**src/rtl/tff_counter_pkg.sv**
```systemverilog
// ----------------------------------------------------------------------------
// tff_counter_pkg
//
// Purpose : Shared definitions for the T flip-flop based counter family.
//           Holds the mode encoding and the helper that decides where a
//           counter lands when it runs into one of its limits.
//
// Contents:
//   mode_e        - operating mode encoding (TOGGLE / UP / DOWN / LOAD)
//   MODE_WIDTH    - width of the mode field on the counter port list
//   limitTarget() - value reached when counting past a limit, for either
//                   saturating or modulo behaviour
// ----------------------------------------------------------------------------
package tff_counter_pkg;

    localparam int MODE_WIDTH = 2;

    typedef enum logic [MODE_WIDTH-1:0] {
        MODE_TOGGLE = 2'd0,
        MODE_UP     = 2'd1,
        MODE_DOWN   = 2'd2,
        MODE_LOAD   = 2'd3
    } mode_e;

    // Value the counter moves to when it is already sitting on the limit
    // in its counting direction. Saturating counters stay on the limit;
    // modulo counters jump to the opposite end of the 0..maxVal range.
    function automatic int unsigned limitTarget(
        input int unsigned maxVal,
        input bit          saturate,
        input bit          countUp
    );
        int unsigned result;
        if (countUp) begin
            result = saturate ? maxVal : 0;
        end else begin
            result = saturate ? 0 : maxVal;
        end
        return result;
    endfunction

endpackage : tff_counter_pkg

```
**src/rtl/tff_counter_cell.sv**
```systemverilog
// ----------------------------------------------------------------------------
// tff_cell
//
// Purpose : Single-bit T flip-flop. The stored bit inverts on a rising clock
//           edge whenever the toggle input is high and holds otherwise.
//
// Ports:
//   clk   - clock, state changes on the rising edge
//   reset - asynchronous active-low reset, clears the bit to 0
//   t_i   - toggle enable
//   q_o   - stored bit
// ----------------------------------------------------------------------------
module tff_cell (
    input  logic clk,
    input  logic reset,
    input  logic t_i,
    output logic q_o
);

    logic bit_q;

    // The cell can only flip or hold; there is deliberately no data input,
    // so every change of state is expressed as a toggle by the parent.
    always_ff @(posedge clk or negedge reset) begin
        if (!reset) begin
            bit_q <= 1'b0;
        end else if (t_i) begin
            bit_q <= ~bit_q;
        end
    end

    assign q_o = bit_q;

endmodule : tff_cell

```
**src/rtl/tff_counter.sv**
```systemverilog
// ----------------------------------------------------------------------------
// tff_counter
//
// Purpose : Parametrised counter / toggle register built from WIDTH T
//           flip-flop cells. The desired next value is computed from the
//           current state and the selected mode, then converted into per-bit
//           toggle enables (q ^ next) that drive the cells.
//
// Parameters:
//   WIDTH    - counter width in bits (>= 1)
//   MAX      - highest legal count value (1 .. 2**WIDTH-1)
//   SATURATE - 0: wrap modulo MAX+1, 1: stop at 0 / MAX
//
// Ports:
//   clk      - clock, rising edge
//   reset    - asynchronous active-low reset (q = 0, wrap = 0)
//   en       - advance when high, hold when low
//   clear    - synchronous clear to 0, overrides en and mode
//   mode     - 0 TOGGLE, 1 UP, 2 DOWN, 3 LOAD
//   t_vec    - per-bit toggle mask for TOGGLE mode
//   load_val - value taken in LOAD mode (clamped to MAX)
//   q        - counter state
//   wrap     - registered one-cycle pulse after a modulo wrap
//   at_limit - combinational: q==MAX in UP, q==0 in DOWN, else 0
// ----------------------------------------------------------------------------
module tff_counter
    import tff_counter_pkg::*;
#(
    parameter int WIDTH    = 4,
    parameter int MAX      = (2 ** WIDTH) - 1,
    parameter int SATURATE = 0
) (
    input  logic                  clk,
    input  logic                  reset,
    input  logic                  en,
    input  logic                  clear,
    input  logic [MODE_WIDTH-1:0] mode,
    input  logic [WIDTH-1:0]      t_vec,
    input  logic [WIDTH-1:0]      load_val,
    output logic [WIDTH-1:0]      q,
    output logic                  wrap,
    output logic                  at_limit
);

    localparam logic [WIDTH-1:0] MaxVal    = WIDTH'(MAX);
    localparam logic [WIDTH-1:0] UpTarget  = WIDTH'(limitTarget(MAX, SATURATE != 0, 1'b1));
    localparam logic [WIDTH-1:0] DnTarget  = WIDTH'(limitTarget(MAX, SATURATE != 0, 1'b0));
    localparam logic             WrapsAtLimit = (SATURATE == 0);

    mode_e            modeSel;
    logic [WIDTH-1:0] state_q;
    logic [WIDTH-1:0] state_d;
    logic [WIDTH-1:0] toggleVal;
    logic [WIDTH-1:0] toggle;
    logic             wrap_q;
    logic             wrap_d;

    assign modeSel   = mode_e'(mode);
    assign toggleVal = state_q ^ t_vec;

    // Next-state selection. Priority is clear, then hold, then mode.
    // Clamping comparisons are zero-extended by one bit so they stay
    // meaningful even when MAX is the all-ones value of the width.
    always_comb begin
        state_d = state_q;
        wrap_d  = 1'b0;
        if (clear) begin
            state_d = '0;
        end else if (en) begin
            case (modeSel)
                MODE_TOGGLE: begin
                    if ({1'b0, toggleVal} > {1'b0, MaxVal}) begin
                        state_d = MaxVal;
                    end else begin
                        state_d = toggleVal;
                    end
                end
                MODE_UP: begin
                    // Anything at or above MAX is treated as sitting on MAX.
                    if ({1'b0, state_q} >= {1'b0, MaxVal}) begin
                        state_d = UpTarget;
                        wrap_d  = WrapsAtLimit;
                    end else begin
                        state_d = state_q + WIDTH'(1);
                    end
                end
                MODE_DOWN: begin
                    if (state_q == '0) begin
                        state_d = DnTarget;
                        wrap_d  = WrapsAtLimit;
                    end else begin
                        state_d = state_q - WIDTH'(1);
                    end
                end
                MODE_LOAD: begin
                    if ({1'b0, load_val} > {1'b0, MaxVal}) begin
                        state_d = MaxVal;
                    end else begin
                        state_d = load_val;
                    end
                end
                default: begin
                    state_d = state_q;
                end
            endcase
        end
    end

    // Each cell flips exactly the bits that differ between the current
    // and the desired state, so the cells always land on state_d.
    assign toggle = state_q ^ state_d;

    for (genvar i = 0; i < WIDTH; i++) begin : gCell
        tff_cell uCell (
            .clk   (clk),
            .reset (reset),
            .t_i   (toggle[i]),
            .q_o   (state_q[i])
        );
    end

    // Wrap pulse is registered so it lines up with the wrapped q value.
    always_ff @(posedge clk or negedge reset) begin
        if (!reset) begin
            wrap_q <= 1'b0;
        end else begin
            wrap_q <= wrap_d;
        end
    end

    // Limit indication depends on the mode currently applied, not on the
    // mode that produced the present state.
    always_comb begin
        at_limit = 1'b0;
        case (modeSel)
            MODE_UP:   at_limit = (state_q == MaxVal);
            MODE_DOWN: at_limit = (state_q == '0);
            default:   at_limit = 1'b0;
        endcase
    end

    assign q    = state_q;
    assign wrap = wrap_q;

endmodule : tff_counter
```
**config.mk**
```make
export PLATFORM = ihp-sg13g2
export DESIGN_NAME = tff_counter
export DESIGN_NICKNAME = d
export VERILOG_FILES = /design/src/rtl/tff_counter_pkg.sv /design/src/rtl/tff_counter_cell.sv /design/src/rtl/tff_counter.sv
export SDC_FILE = /design/constraint.sdc
export NUM_CORES = 1
export LEC_CHECK = 0
export BUFFER_PORTS_ARGS = -buffer_cell sg13g2_buf_4
export CAP_MARGIN = 20
export CORE_AREA = 20 20 83 86
export CTS_CLUSTER_DIAMETER = 100
export DETAILED_ROUTE_END_ITERATION = 8
export DIE_AREA = 0 0 103 106
export PLACE_DENSITY_LB_ADDON = 0.3
export RECOVER_POWER = 25
export SLEW_MARGIN = 20
export SYNTH_ARGS = -nofsm -noshare
export SYNTH_HDL_FRONTEND = slang
export SYNTH_HIERARCHICAL = 1
export SYNTH_SLANG_ARGS = --single-unit
```
**constraint.sdc**
```tcl
create_clock -name clk -period 1.35 [get_ports clk]
set_clock_uncertainty 0.15 [all_clocks]
set_input_delay 0.2025 -clock clk [delete_from_list [all_inputs] [get_ports clk]]
set_output_delay 0.2025 -clock clk [all_outputs]
set_load 0.05 [all_outputs]
```
**ihp-sg13g2_excerpts/config.mk**
```make
# Some lines of ihp-sg13g2/config.mk
# The design's config.mk overrides what is set with ?=.
export DONT_USE_CELLS += \
sg13g2_lgcp_1 \
sg13g2_sighold \
sg13g2_slgcp_1 \
sg13g2_dfrbp_2
export CORE_MARGIN ?= 17.5
export PLACE_DENSITY ?= 0.65
export MIN_ROUTING_LAYER    ?= Metal2
export MAX_ROUTING_LAYER    ?= Metal5
```
**ihp-sg13g2_excerpts/tech.lef**
```lef
# Some lines of ihp-sg13g2/lef/sg13g2_tech.lef
LAYER Metal1
  TYPE ROUTING ;
  DIRECTION HORIZONTAL ;
  PITCH 0.42 ;
  WIDTH 0.16 ;
END Metal1
LAYER Metal2
  TYPE ROUTING ;
  DIRECTION VERTICAL ;
  PITCH 0.48 ;
  WIDTH 0.20 ;
END Metal2
LAYER Metal3
  TYPE ROUTING ;
  DIRECTION HORIZONTAL ;
  PITCH 0.42 ;
  WIDTH 0.20 ;
END Metal3
LAYER Metal4
  TYPE ROUTING ;
  DIRECTION VERTICAL ;
  PITCH 0.48 ;
  WIDTH 0.20 ;
END Metal4
LAYER Metal5
  TYPE ROUTING ;
  DIRECTION HORIZONTAL ;
  PITCH 0.42 ;
  WIDTH 0.20 ;
END Metal5
# Some lines of ihp-sg13g2/lef/sg13g2_stdcell.lef
SITE CoreSite
  CLASS CORE ;
  SIZE 0.48 BY 3.78 ;
END CoreSite
```
**ihp-sg13g2_excerpts/setRC.tcl**
```tcl
# Some lines of ihp-sg13g2/setRC.tcl
# kohm/um and pF/um, for estimates until the routed wires are extracted.
set_layer_rc -layer Metal2 -resistance 2.53519E-03 -capacitance 1.69121E-04
set_layer_rc -layer Metal3 -resistance 1.54329E-03 -capacitance 1.82832E-04
set_layer_rc -layer Metal4 -resistance 6.31424E-04 -capacitance 1.66454E-04
set_layer_rc -layer Metal5 -resistance 6.84051E-04 -capacitance 8.57431E-05
set_wire_rc -signal -resistance 2.07259E-03 -capacitance 1.73072E-04
set_wire_rc -clock -resistance 2.48603E-03 -capacitance 1.44812E-04
```
**ihp-sg13g2_excerpts/cells.lib**
```liberty
/* Parts of the Liberty data used for synthesis and timing (excerpt, values as in the source). It
   holds, for a selection of cell families, the type with the most instances after synthesis of the
   first run. It also covers part of the worst setup path after synthesis of the first run. Delay
   tables are given for some arcs of that path, cut to the rows and columns near its slews and
   loads. Where several tables fit an arc's edges, the slowest sets its delay; tables that set no
   delay on this path are left out. Other cells, attributes and tables are omitted. */
/* ihp-sg13g2/lib/sg13g2_stdcell_typ_1p20V_25C.lib */
library (sg13g2_stdcell_typ_1p20V_25C) {
  delay_model : table_lookup;
  capacitive_load_unit (1,pf);
  leakage_power_unit : "1pW";
  time_unit : "1ns";
  voltage_unit : "1V";
  nom_temperature : 25;
  nom_voltage : 1.2;
  operating_conditions (sg13g2_stdcell_typ_1p20V_25C) {
    process : 1;
    temperature : 25;
    voltage : 1.2;
  }
  lu_table_template (TIMING_DELAY_7x7ds1) {
    variable_1 : input_net_transition;
    variable_2 : total_output_net_capacitance;
  }
  cell (sg13g2_a21o_1) {
    area : 12.7008;
    pin (X) {
      direction : "output";
      function : "((A1*A2)+B1)";
      timing () {
        related_pin : "A2";
        timing_sense : positive_unate;
        timing_type : combinational;
        when : "!B1";
        cell_fall (TIMING_DELAY_7x7ds1) {
          index_1 ("0.0186, 0.0966");
          index_2 ("0.001, 0.0234");
          values ( \
            "0.100553, 0.165033", \
            "0.131804, 0.196942" \
          );
        }
      }
    }
    pin (A1) {
      direction : "input";
      capacitance : 0.00271758;
      rise_capacitance : 0.00270998;
      fall_capacitance : 0.00272519;
    }
    pin (A2) {
      direction : "input";
      capacitance : 0.00280734;
      rise_capacitance : 0.00285139;
      fall_capacitance : 0.00276328;
    }
    pin (B1) {
      direction : "input";
      capacitance : 0.00263163;
      rise_capacitance : 0.00269596;
      fall_capacitance : 0.00256731;
    }
  }
  cell (sg13g2_a22oi_1) {
    area : 10.8486;
    cell_leakage_power : 138.865;
    pin (Y) {
      direction : "output";
      function : "!((A1*A2)+(B1*B2))";
    }
    pin (A1) {
      direction : "input";
      capacitance : 0.00310361;
      rise_capacitance : 0.00308057;
      fall_capacitance : 0.00312665;
    }
    pin (A2) {
      direction : "input";
      capacitance : 0.00309569;
      rise_capacitance : 0.00314706;
      fall_capacitance : 0.00304433;
    }
    pin (B1) {
      direction : "input";
      capacitance : 0.00303787;
      rise_capacitance : 0.00317505;
      fall_capacitance : 0.0029007;
    }
    pin (B2) {
      direction : "input";
      capacitance : 0.00301539;
      rise_capacitance : 0.00307879;
      fall_capacitance : 0.002952;
    }
  }
  cell (sg13g2_buf_16) {
    area : 45.36;
    pin (X) {
      direction : "output";
      function : "A";
      timing () {
        related_pin : "A";
        timing_sense : positive_unate;
        timing_type : combinational;
        cell_rise (TIMING_DELAY_7x7ds1) {
          index_1 ("0.174, 0.3294");
          index_2 ("0.001, 0.3744, 0.624");
          values ( \
            "0.118026, 0.195208, 0.238981", \
            "0.153532, 0.234971, 0.278392" \
          );
        }
      }
    }
    pin (A) {
      direction : "input";
      capacitance : 0.0170499;
      rise_capacitance : 0.0173358;
      fall_capacitance : 0.016764;
    }
  }
  cell (sg13g2_dfrbpq_1) {
    area : 48.9888;
    cell_leakage_power : 510.516;
    pin (Q) {
      direction : "output";
      function : "IQ";
      timing () {
        related_pin : "CLK";
        timing_sense : non_unate;
        timing_type : rising_edge;
        cell_rise (TIMING_DELAY_7x7ds1) {
          index_1 ("0.0186, 0.0966");
          index_2 ("0.0648, 0.108, 0.18");
          values ( \
            "0.336742, 0.456284, 0.655461", \
            "0.374646, 0.494267, 0.693571" \
          );
        }
      }
    }
    pin (CLK) {
      direction : "input";
      capacitance : 0.00276968;
      rise_capacitance : 0.00296935;
      fall_capacitance : 0.00253673;
    }
    pin (D) {
      direction : "input";
      capacitance : 0.00141962;
      rise_capacitance : 0.00140953;
      fall_capacitance : 0.00142972;
    }
    pin (RESET_B) {
      direction : "input";
      capacitance : 0.00508666;
      rise_capacitance : 0.00509659;
      fall_capacitance : 0.00507838;
    }
    ff (IQ,IQN) {
      clear : "RESET_B'";
      clocked_on : "CLK";
      next_state : "D";
    }
  }
  cell (sg13g2_mux4_1) {
    area : 38.1024;
    pin (X) {
      direction : "output";
      function : "(A0*(!S0*!S1))+(A1*(S0*!S1))+(A2*(!S0*S1))+(A3*(S0*S1))";
      timing () {
        related_pin : "A1";
        timing_sense : positive_unate;
        timing_type : combinational;
        cell_rise (TIMING_DELAY_7x7ds1) {
          index_1 ("0.0186, 0.0966, 0.174");
          index_2 ("0.001, 0.0234");
          values ( \
            "0.133116, 0.212433", \
            "0.16857, 0.248164", \
            "0.196474, 0.276974" \
          );
        }
      }
    }
    pin (A0) {
      direction : "input";
      capacitance : 0.0027824;
      rise_capacitance : 0.00282588;
      fall_capacitance : 0.00273892;
    }
    pin (A1) {
      direction : "input";
      capacitance : 0.00275974;
      rise_capacitance : 0.00280055;
      fall_capacitance : 0.00271894;
    }
    pin (A2) {
      direction : "input";
      capacitance : 0.00278105;
      rise_capacitance : 0.0028228;
      fall_capacitance : 0.0027393;
    }
    pin (A3) {
      direction : "input";
      capacitance : 0.00284281;
      rise_capacitance : 0.00288339;
      fall_capacitance : 0.00280222;
    }
    pin (S0) {
      direction : "input";
      capacitance : 0.00824878;
      rise_capacitance : 0.00983066;
      fall_capacitance : 0.0066669;
    }
    pin (S1) {
      direction : "input";
      capacitance : 0.00501805;
      rise_capacitance : 0.0050733;
      fall_capacitance : 0.0049628;
    }
  }
  cell (sg13g2_nand2_1) {
    area : 7.2576;
    cell_leakage_power : 81.2456;
    pin (Y) {
      direction : "output";
      function : "!(A*B)";
    }
    pin (A) {
      direction : "input";
      capacitance : 0.00288593;
      rise_capacitance : 0.00292764;
      fall_capacitance : 0.00284422;
    }
    pin (B) {
      direction : "input";
      capacitance : 0.00297812;
      rise_capacitance : 0.00309603;
      fall_capacitance : 0.0028602;
    }
  }
  cell (sg13g2_o21ai_1) {
    area : 9.072;
    cell_leakage_power : 126.64;
    pin (Y) {
      direction : "output";
      function : "!((A1+A2)*B1)";
      timing () {
        related_pin : "B1";
        timing_sense : negative_unate;
        timing_type : combinational;
        when : "(!A1 * A2)";
        cell_fall (TIMING_DELAY_7x7ds1) {
          index_1 ("0.0186, 0.0966");
          index_2 ("0.001, 0.0234");
          values ( \
            "0.0305325, 0.125421", \
            "0.0513187, 0.164905" \
          );
        }
      }
    }
    pin (A1) {
      direction : "input";
      capacitance : 0.00337155;
      rise_capacitance : 0.00346418;
      fall_capacitance : 0.00327892;
    }
    pin (A2) {
      direction : "input";
      capacitance : 0.0033406;
      rise_capacitance : 0.00352754;
      fall_capacitance : 0.00315366;
    }
    pin (B1) {
      direction : "input";
      capacitance : 0.00320963;
      rise_capacitance : 0.00329962;
      fall_capacitance : 0.00311964;
    }
  }
  cell (sg13g2_or2_1) {
    area : 9.072;
    pin (X) {
      direction : "output";
      function : "(A+B)";
      timing () {
        related_pin : "A";
        timing_sense : positive_unate;
        timing_type : combinational;
        cell_rise (TIMING_DELAY_7x7ds1) {
          index_1 ("0.0186, 0.0966, 0.174");
          index_2 ("0.001, 0.0234");
          values ( \
            "0.0563667, 0.122341", \
            "0.0935304, 0.160028", \
            "0.117497, 0.184864" \
          );
        }
      }
    }
    pin (A) {
      direction : "input";
      capacitance : 0.00246875;
      rise_capacitance : 0.0024593;
      fall_capacitance : 0.00247819;
    }
    pin (B) {
      direction : "input";
      capacitance : 0.00229712;
      rise_capacitance : 0.00234896;
      fall_capacitance : 0.00224527;
    }
  }
  cell (sg13g2_xor2_1) {
    area : 14.5152;
    cell_leakage_power : 184.817;
    pin (X) {
      direction : "output";
      function : "(A^B)";
      timing () {
        related_pin : "B";
        timing_sense : positive_unate;
        timing_type : combinational;
        when : "!A";
        cell_fall (TIMING_DELAY_7x7ds1) {
          index_1 ("0.0186, 0.0966");
          index_2 ("0.001, 0.0234");
          values ( \
            "0.0809645, 0.141876", \
            "0.112178, 0.174534" \
          );
        }
      }
    }
    pin (A) {
      direction : "input";
      capacitance : 0.00574527;
      rise_capacitance : 0.00581365;
      fall_capacitance : 0.00567688;
    }
    pin (B) {
      direction : "input";
      capacitance : 0.00513561;
      rise_capacitance : 0.00521677;
      fall_capacitance : 0.00505445;
    }
  }
}
```
### The excerpt's cells in the synthesized netlist of the first run

Cells by type
* o21ai_1: count 6, total area 54.4 um^2
* nand2_1: count 6, total area 43.5 um^2
* dfrbpq_1: count 5, total area 244.9 um^2
* xor2_1: count 5, total area 72.6 um^2
* a22oi_1: count 5, total area 54.2 um^2
* a21o_1: count 3, total area 38.1 um^2
* or2_1: count 2, total area 18.1 um^2
* buf_16: count 1, total area 45.4 um^2
* mux4_1: count 1, total area 38.1 um^2
* types not in the excerpt (13): count 34, total area 330.2 um^2
* total: count 68, total area 939.7 um^2

### Cell delays on the worst setup path before layout of the first run

No wires, ideal clock.

* kind: register to register
* launch clock arrival: 0.0000 ns

Arcs
* dfrbpq_1: timing arc CLK to Q, transitions rise to rise, input transition 0.0000 ns, fanout 3, output load 0.0732 pF, arc delay 0.3508 ns
* buf_16: timing arc A to X, transitions rise to rise, input transition 0.3025 ns, fanout 10, output load 0.0315 pF, arc delay 0.1540 ns
* or2_1: timing arc A to X, transitions rise to rise, input transition 0.0352 ns, fanout 4, output load 0.0128 pF, arc delay 0.0992 ns
* mux4_1: timing arc A1 to X, transitions rise to rise, input transition 0.0688 ns, fanout 1, output load 0.0033 pF, arc delay 0.1641 ns
* o21ai_1: timing arc B1 to Y, transitions rise to fall, input transition 0.0365 ns, fanout 2, output load 0.0058 pF, arc delay 0.0565 ns
* a21o_1: timing arc A2 to X, transitions fall to fall, input transition 0.0585 ns, fanout 1, output load 0.0028 pF, arc delay 0.1216 ns
* a21o_1: timing arc A2 to X, transitions fall to fall, input transition 0.0272 ns, fanout 1, output load 0.0050 pF, arc delay 0.1157 ns
* xor2_1: timing arc B to X, transitions fall to fall, input transition 0.0336 ns, fanout 1, output load 0.0014 pF, arc delay 0.0882 ns

* arrival: 1.1500 ns
* data required time: 1.0661 ns
* path slack: -0.0839 ns

==> flow_summary.yaml, run 1 <==
status:
  status: "finished clean"
clocking:
  cts.path.max_buffers: 2
  clk_pin_slew_ns: 0.04
  h-tree-depth: 1
  clk_latency_ns: 0.14
  cts_num_sinks: 5
  post-cts-setup-buffer-count: 0
  cts_root_buf: "buf_2"
  cts_hold_buf: 0
  cts_made_buffers: 3
  cts_tree: "done"
power:
  p_per_area_mw_per_mm2: 798.4
  total_power_uw: 974.9
  ir_drop_v: 0.003413
  leakage_uw: 0.1644
timing:
  fin_crit_sh: 0.9132
  rsz0062_at_grt: "no"
  slew_viol_final: 0
  drv_fanout: 0
  finalHoldViolations: 0
  tightest_slew_ns: 0.1481
  setup_viol: 0
  setup_tns_ns: 0
  whs_ns: 0.1098
  max_clock_freq_mhz: 811.1
  finalCriticalPeriod_ns: 1.233
  max-slew-margin-rel: 0.9409
global_routing:
  grt_pass1_wl_um: 3513
  gr-usage-all-layers: 0.02957
  grt_overflow: 0
  grt_start_max_net_pins: 8
  antenna_found_initial: 0
  first_global_vias: 566
route:
  first_pass_iters: 4
  vias: 541
  final_antenna_net_count: 0
  drtIter0Drc: 12
  drc_errors: 0
  routed_wl_um: 2158
  vias_per_cell: 5.635
  wl_per_cell_um: 22.48
job:
  maxCapViolations: 0
cells_and_area:
  fin_util: 0.3236
  area.growth.synth_to_final_pct: 29.92
  layout.nets: 111
  drive_gt1_frac: 0.2604
  antenna_cells: 0
  final.fill_count: 269
die:
  fp.coreArea_mm2: 0.003774
  die_h_um: 106
  die-width_um: 103
  dieArea_mm2: 0.01092
  ioPinCount: 20
  nWellTaps: 0
  rows: 16
  initial_core_util: 0.2490
placement:
  post-dp-hpwl_um: 1904
  port_buffers: 19
  gp_congestion: 0.4853
worst_setup_path:
  r2r_start: "gCell[1].uCell/q_o$_DFFE_PN0P_"
  crit_fanout: 7
  startpoint_type: "flop"
  reg2reg_slack_ns: 0.12
  worstSetupPathType: "reg2reg"
  endpoint_kind: "flop"
  crit_arrival_ns: 1.10
  cp.required_ns: 1.22
  critPathLaunch: "gCell[1].uCell/q_o$_DFFE_PN0P_"
logic_synthesis:
  synth_seq_cells: 5
  ys_seq_area_frac: 0.2607
  synthCells: 68
  synth_cell_types: 22
  syn-num-nets: 82
  avgSynthCellArea_um2: 13.82
  synth_warnings: 7
  synth_flop_cell: "dfrbpq_1"
  netlist_area_um2: 939.9
worst_hold_path:
  holdCritStartpoint: "en"
  hp-class: "in2reg"
[stage by stage]
| stage | instance area [µm²] | worst slack [ns] | std cells |
|---|---|---|---|
| after CTS | 1217 | 0.03441 | 96 |
| after floorplan | 943.5 | 0.03805 | 68 |
| after global placement | 1185 | 0.08343 | 92 |
| final | 1221 | 0.1172 | 96 |
| after global routing | 1221 | 0.01202 | 96 |
| after detailed placement | 1185 | 0.1006 | 92 |
[state kept, by name, summed over array words and instances, names as in the netlist]
signal / flops
gCell.uCell/q_o: 4
wrap: 1
[metal layers]
metal,up-vias,track usage,routed length [µm]
Metal5,-,0,0
Metal4,0,0,12
Metal3,2,0.04872,1005
Metal2,238,0.07310,1140
Metal1,301,-,-
[critical path, cell delays in order (launching register included)]
cell and delay [ns]:
dfrbpq_2 0.21, or2_1 0.15, mux4_1 0.20, o21ai_1 0.06, a21o_1 0.14, a21o_1 0.11
xor2_1 0.09
[Yosys cell counts, types with 2 or more instances]
master	n	area, µm²
nand2_1	6	43.55
a22oi_1	5	54.24
nand4_1	3	32.66
nand2b_1	4	36.29
nor2_1	2	14.52
or2_1	2	18.14
dfrbpq_1	5	244.9
a21oi_1	5	45.36
nand3_1	4	36.29
inv_1	5	27.22
buf_8	2	47.17
a21o_1	3	38.10
nor2b_1	2	18.14
and2_1	2	18.14
xor2_1	5	72.58
nor3_1	2	18.14
o21ai_1	6	54.43
[cell usage in the layout, fill, tap and decap left out]
master | Yosys | routed
nand2b_1 | 4 | 4
a221oi_1 | 1 | 1
dfrbpq_1 | 5 | 3
or2_1 | 2 | 2
and2_1 | 2 | 2
nand3_1 | 4 | 4
inv_2 | 1 | 1
xnor2_1 | 1 | 1
a21oi_1 | 5 | 5
buf_4 | 0 | 17
xor2_1 | 5 | 5
nor2b_1 | 2 | 2
buf_8 | 2 | 1
nor3_1 | 2 | 2
buf_1 | 0 | 8
a21o_1 | 3 | 3
o21ai_1 | 6 | 6
a22oi_1 | 5 | 5
mux4_1 | 1 | 1
nand2_1 | 6 | 6
inv_1 | 5 | 6
nor2_1 | 2 | 2
buf_2 | 0 | 4
nand4_1 | 3 | 3
dfrbpq_2 | 0 | 2
[logic make-up (layout without fill, tap and decap cells)]
| kind of cell | Yosys count | after routing | share of synthesized area |
|---|---|---|---|
| AND/OR/NAND/NOR | 27 | 27 | 0.2510 |
| AO/OA/AOI/OAI | 20 | 20 | 0.2199 |
| buffers and inverters | 9 | 37 | 0.1352 |
| XOR/XNOR | 6 | 6 | 0.09268 |
| flip-flops | 5 | 5 | 0.2607 |
| multiplexers | 1 | 1 | 0.04055 |
[final timing paths]
path,endpoint,cells after the start
max,gCell[1].uCell/q_o$_DFFE_PN0P_,6
min,wrap$_DFF_PN0_,3
max reg2reg,gCell[1].uCell/q_o$_DFFE_PN0P_,6
min reg2reg,wrap$_DFF_PN0_,2
max in group asynchronous,gCell[3].uCell/q_o$_DFFE_PN0P_,1
min in group asynchronous,gCell[0].uCell/q_o$_DFFE_PN0P_,1
[where the power goes]
group / switching, µW / total, µW / internal (µW)
combinational: 297 / 542 / 245
clock: 36.8 / 82.7 / 45.8
sequential: 52.1 / 350 / 298
total: 386 / 975 / 589
[cell type report]
class                   count  area [µm²]  share of cell area
multi-input cells          54       567.9              0.4651
repair buffers             27       337.5              0.2764
flip-flops and latches      5       248.6              0.2036
inverters                   6       34.47             0.02823
clock buffers               3       27.22             0.02229
clock inverters             1       5.443            0.004458
[timing repair]
item,4_1_cts,5_1_grt
hold endpoints to repair,0,0
setup endpoints to repair,0,2
gates resized for setup,0,2
Power figures use the tool's default switching activity.
==> run 2: changes to the inputs <==
RECOVER_POWER = 50   (was 25)
==> run 2 against run 1 <==
  * Via count decreased by 0.18%
  * Largest power group unchanged
  * Register-to-register slack about the same
  * Critical path depth unchanged
  * Cell area is 1.2% lower
  * Total power is 1.1% lower
  * Clock power is essentially flat
  * Sequential share of layout area increased by 0.24 points
  * Flip-flop and latch count stayed put
  * Fmax unchanged
  * Sequential power is essentially flat
  * First-iteration DRC count fell by 8.3%
  * Setup slack stayed put
==> flow_summary.yaml, run 2 (synthesis gave the netlist of run 1 again) <==
worst_setup_path:
  reg2reg_slack_ns: 0.12
  critPathCapture: "gCell[1].uCell/q_o$_DFFE_PN0P_"
  endpoint_kind: "flop"
  worstRegToRegCells: 6
  startpoint_type: "flop"
  rr_endpoint: "gCell[1].uCell/q_o$_DFFE_PN0P_"
  crit_arrival_ns: 1.10
  critPathLaunch: "gCell[1].uCell/q_o$_DFFE_PN0P_"
  cp.required_ns: 1.22
  worstSetupPathType: "reg2reg"
  r2r_start: "gCell[1].uCell/q_o$_DFFE_PN0P_"
  crit_fanout: 7
placement:
  dpl_cell_area_mm2: 0.001185
  dp_cells: 92
  gp_congestion: 0.4853
  port_buffers: 19
  post-dp-hpwl_um: 1904
clocking:
  cts_made_buffers: 3
  cts_num_sinks: 5
  cts_hold_buf: 0
  clk_pin_slew_ns: 0.04
  cts_root_buf: "buf_2"
  cts_tree: "done"
  h-tree-depth: 1
  cts.path.max_buffers: 2
  clk_latency_ns: 0.14
  post-cts-setup-buffer-count: 0
cells_and_area:
  final_area_mm2: 0.001207
  antenna_cells: 0
  largest_reg_flops: 4
  layout.cells.non_filler: 96
  layout.nets: 111
  area.growth.synth_to_final_pct: 28.38
  final_common_cell: "buf_4"
  fin_util: 0.3197
  drive_gt1_frac: 0.2396
  final_cell_mix: "buf_4 (15), buf_1 (10), inv_1 (6), nand2_1 (6), o21ai_1 (6)"
timing:
  drv_fanout: 0
  setup_tns_ns: 0
  finalHoldViolations: 0
  rsz0062_at_grt: "no"
  fin_crit_sh: 0.9132
  setup_viol: 0
  tightest_slew_ns: 0.2217
  whs_ns: 0.1094
  max_clock_freq_mhz: 811.1
  slew_viol_final: 0
  max-slew-margin-rel: 0.9116
  finalCriticalPeriod_ns: 1.233
power:
  leakage_uw: 0.1647
  p_per_area_mw_per_mm2: 799.3
  ir_drop_v: 0.003475
die:
  nWellTaps: 0
  die-width_um: 103
  fp.coreArea_mm2: 0.003774
  ioPinCount: 20
  dieArea_mm2: 0.01092
  die_h_um: 106
  initial_core_util: 0.2490
  rows: 16
global_routing:
  first_global_vias: 566
  gr-usage-all-layers: 0.02957
  grt_overflow: 0
  grt_pass1_wl_um: 3513
  grt_start_max_net_pins: 8
  antenna_found_initial: 0
route:
  drtIter0Drc: 11
  final_antenna_net_count: 0
  drc_errors: 0
  first_pass_iters: 4
  wl_per_cell_um: 22.41
  vias: 540
  vias_per_cell: 5.625
  routed_wl_um: 2151
worst_hold_path:
  hp-class: "in2reg"
job:
  maxCapViolations: 0
status:
  status: "finished clean"
==> run 2: where the power goes <==
part	internal (µW)	switching (µW)
registers	298	51.5
logic	235	297
clock network	45.8	37.0
total	579	385
==> run 2: worst min-delay path by stage <==
stage / start / endpoint / slack [ns] / cells after the start
final: en / wrap$_DFF_PN0_ / 0.11 / 3
after global routing: en / wrap$_DFF_PN0_ / 0.12 / 3
after CTS: reset / gCell[0].uCell/q_o$_DFFE_PN0P_ / 0.10 / 1
after detailed placement: gCell[2].uCell/q_o$_DFFE_PN0P_ / wrap$_DFF_PN0_ / 0.22 / 2
after global placement: gCell[2].uCell/q_o$_DFFE_PN0P_ / wrap$_DFF_PN0_ / 0.22 / 2
after floorplan: reset / gCell[2].uCell/q_o$_DFFE_PN0P_ / 0.15 / 0
==> run 2: repair_timing <==
item,4_1_cts,5_1_grt
gates resized for setup,0,2
setup endpoints to repair,0,2
endpoints found under the hold margin,0,0
==> run 2: area by class of cell <==
cell class | instances | area [µm²]
fill | 271 | 2567
inverter | 6 | 34.47
timing repair buffer | 27 | 323.0
clock buffer | 3 | 27.22
clock inverter | 1 | 5.443
sequential | 5 | 248.6
multi-input combinational | 54 | 567.9
==> run 2: critical path, cell delays in order (launching register included) <==
cell	delay, ns
dfrbpq_2	0.21
or2_1	0.15
mux4_1	0.20
o21ai_1	0.06
a21o_1	0.14
a21o_1	0.11
xor2_1	0.09
==> run 2: per-layer routing <==
metal	vias to the layer above	GRT usage	wire length [µm]
Metal1	301	-	-
Metal2	237	0.07310	1141
Metal3	2	0.04872	998
Metal4	0	0	12
Metal5	-	0	0
==> run 2: stage by stage <==
| stage | setup WS (ns) | total power [µW] |
|---|---|---|
| floorplan | 0.03805 | 764.0 |
| global placement | 0.08343 | 893.0 |
| detailed placement | 0.1006 | 895.0 |
| CTS | 0.03441 | 980.7 |
| global route | 0.01725 | 1029 |
| finish | 0.1172 | 964.5 |
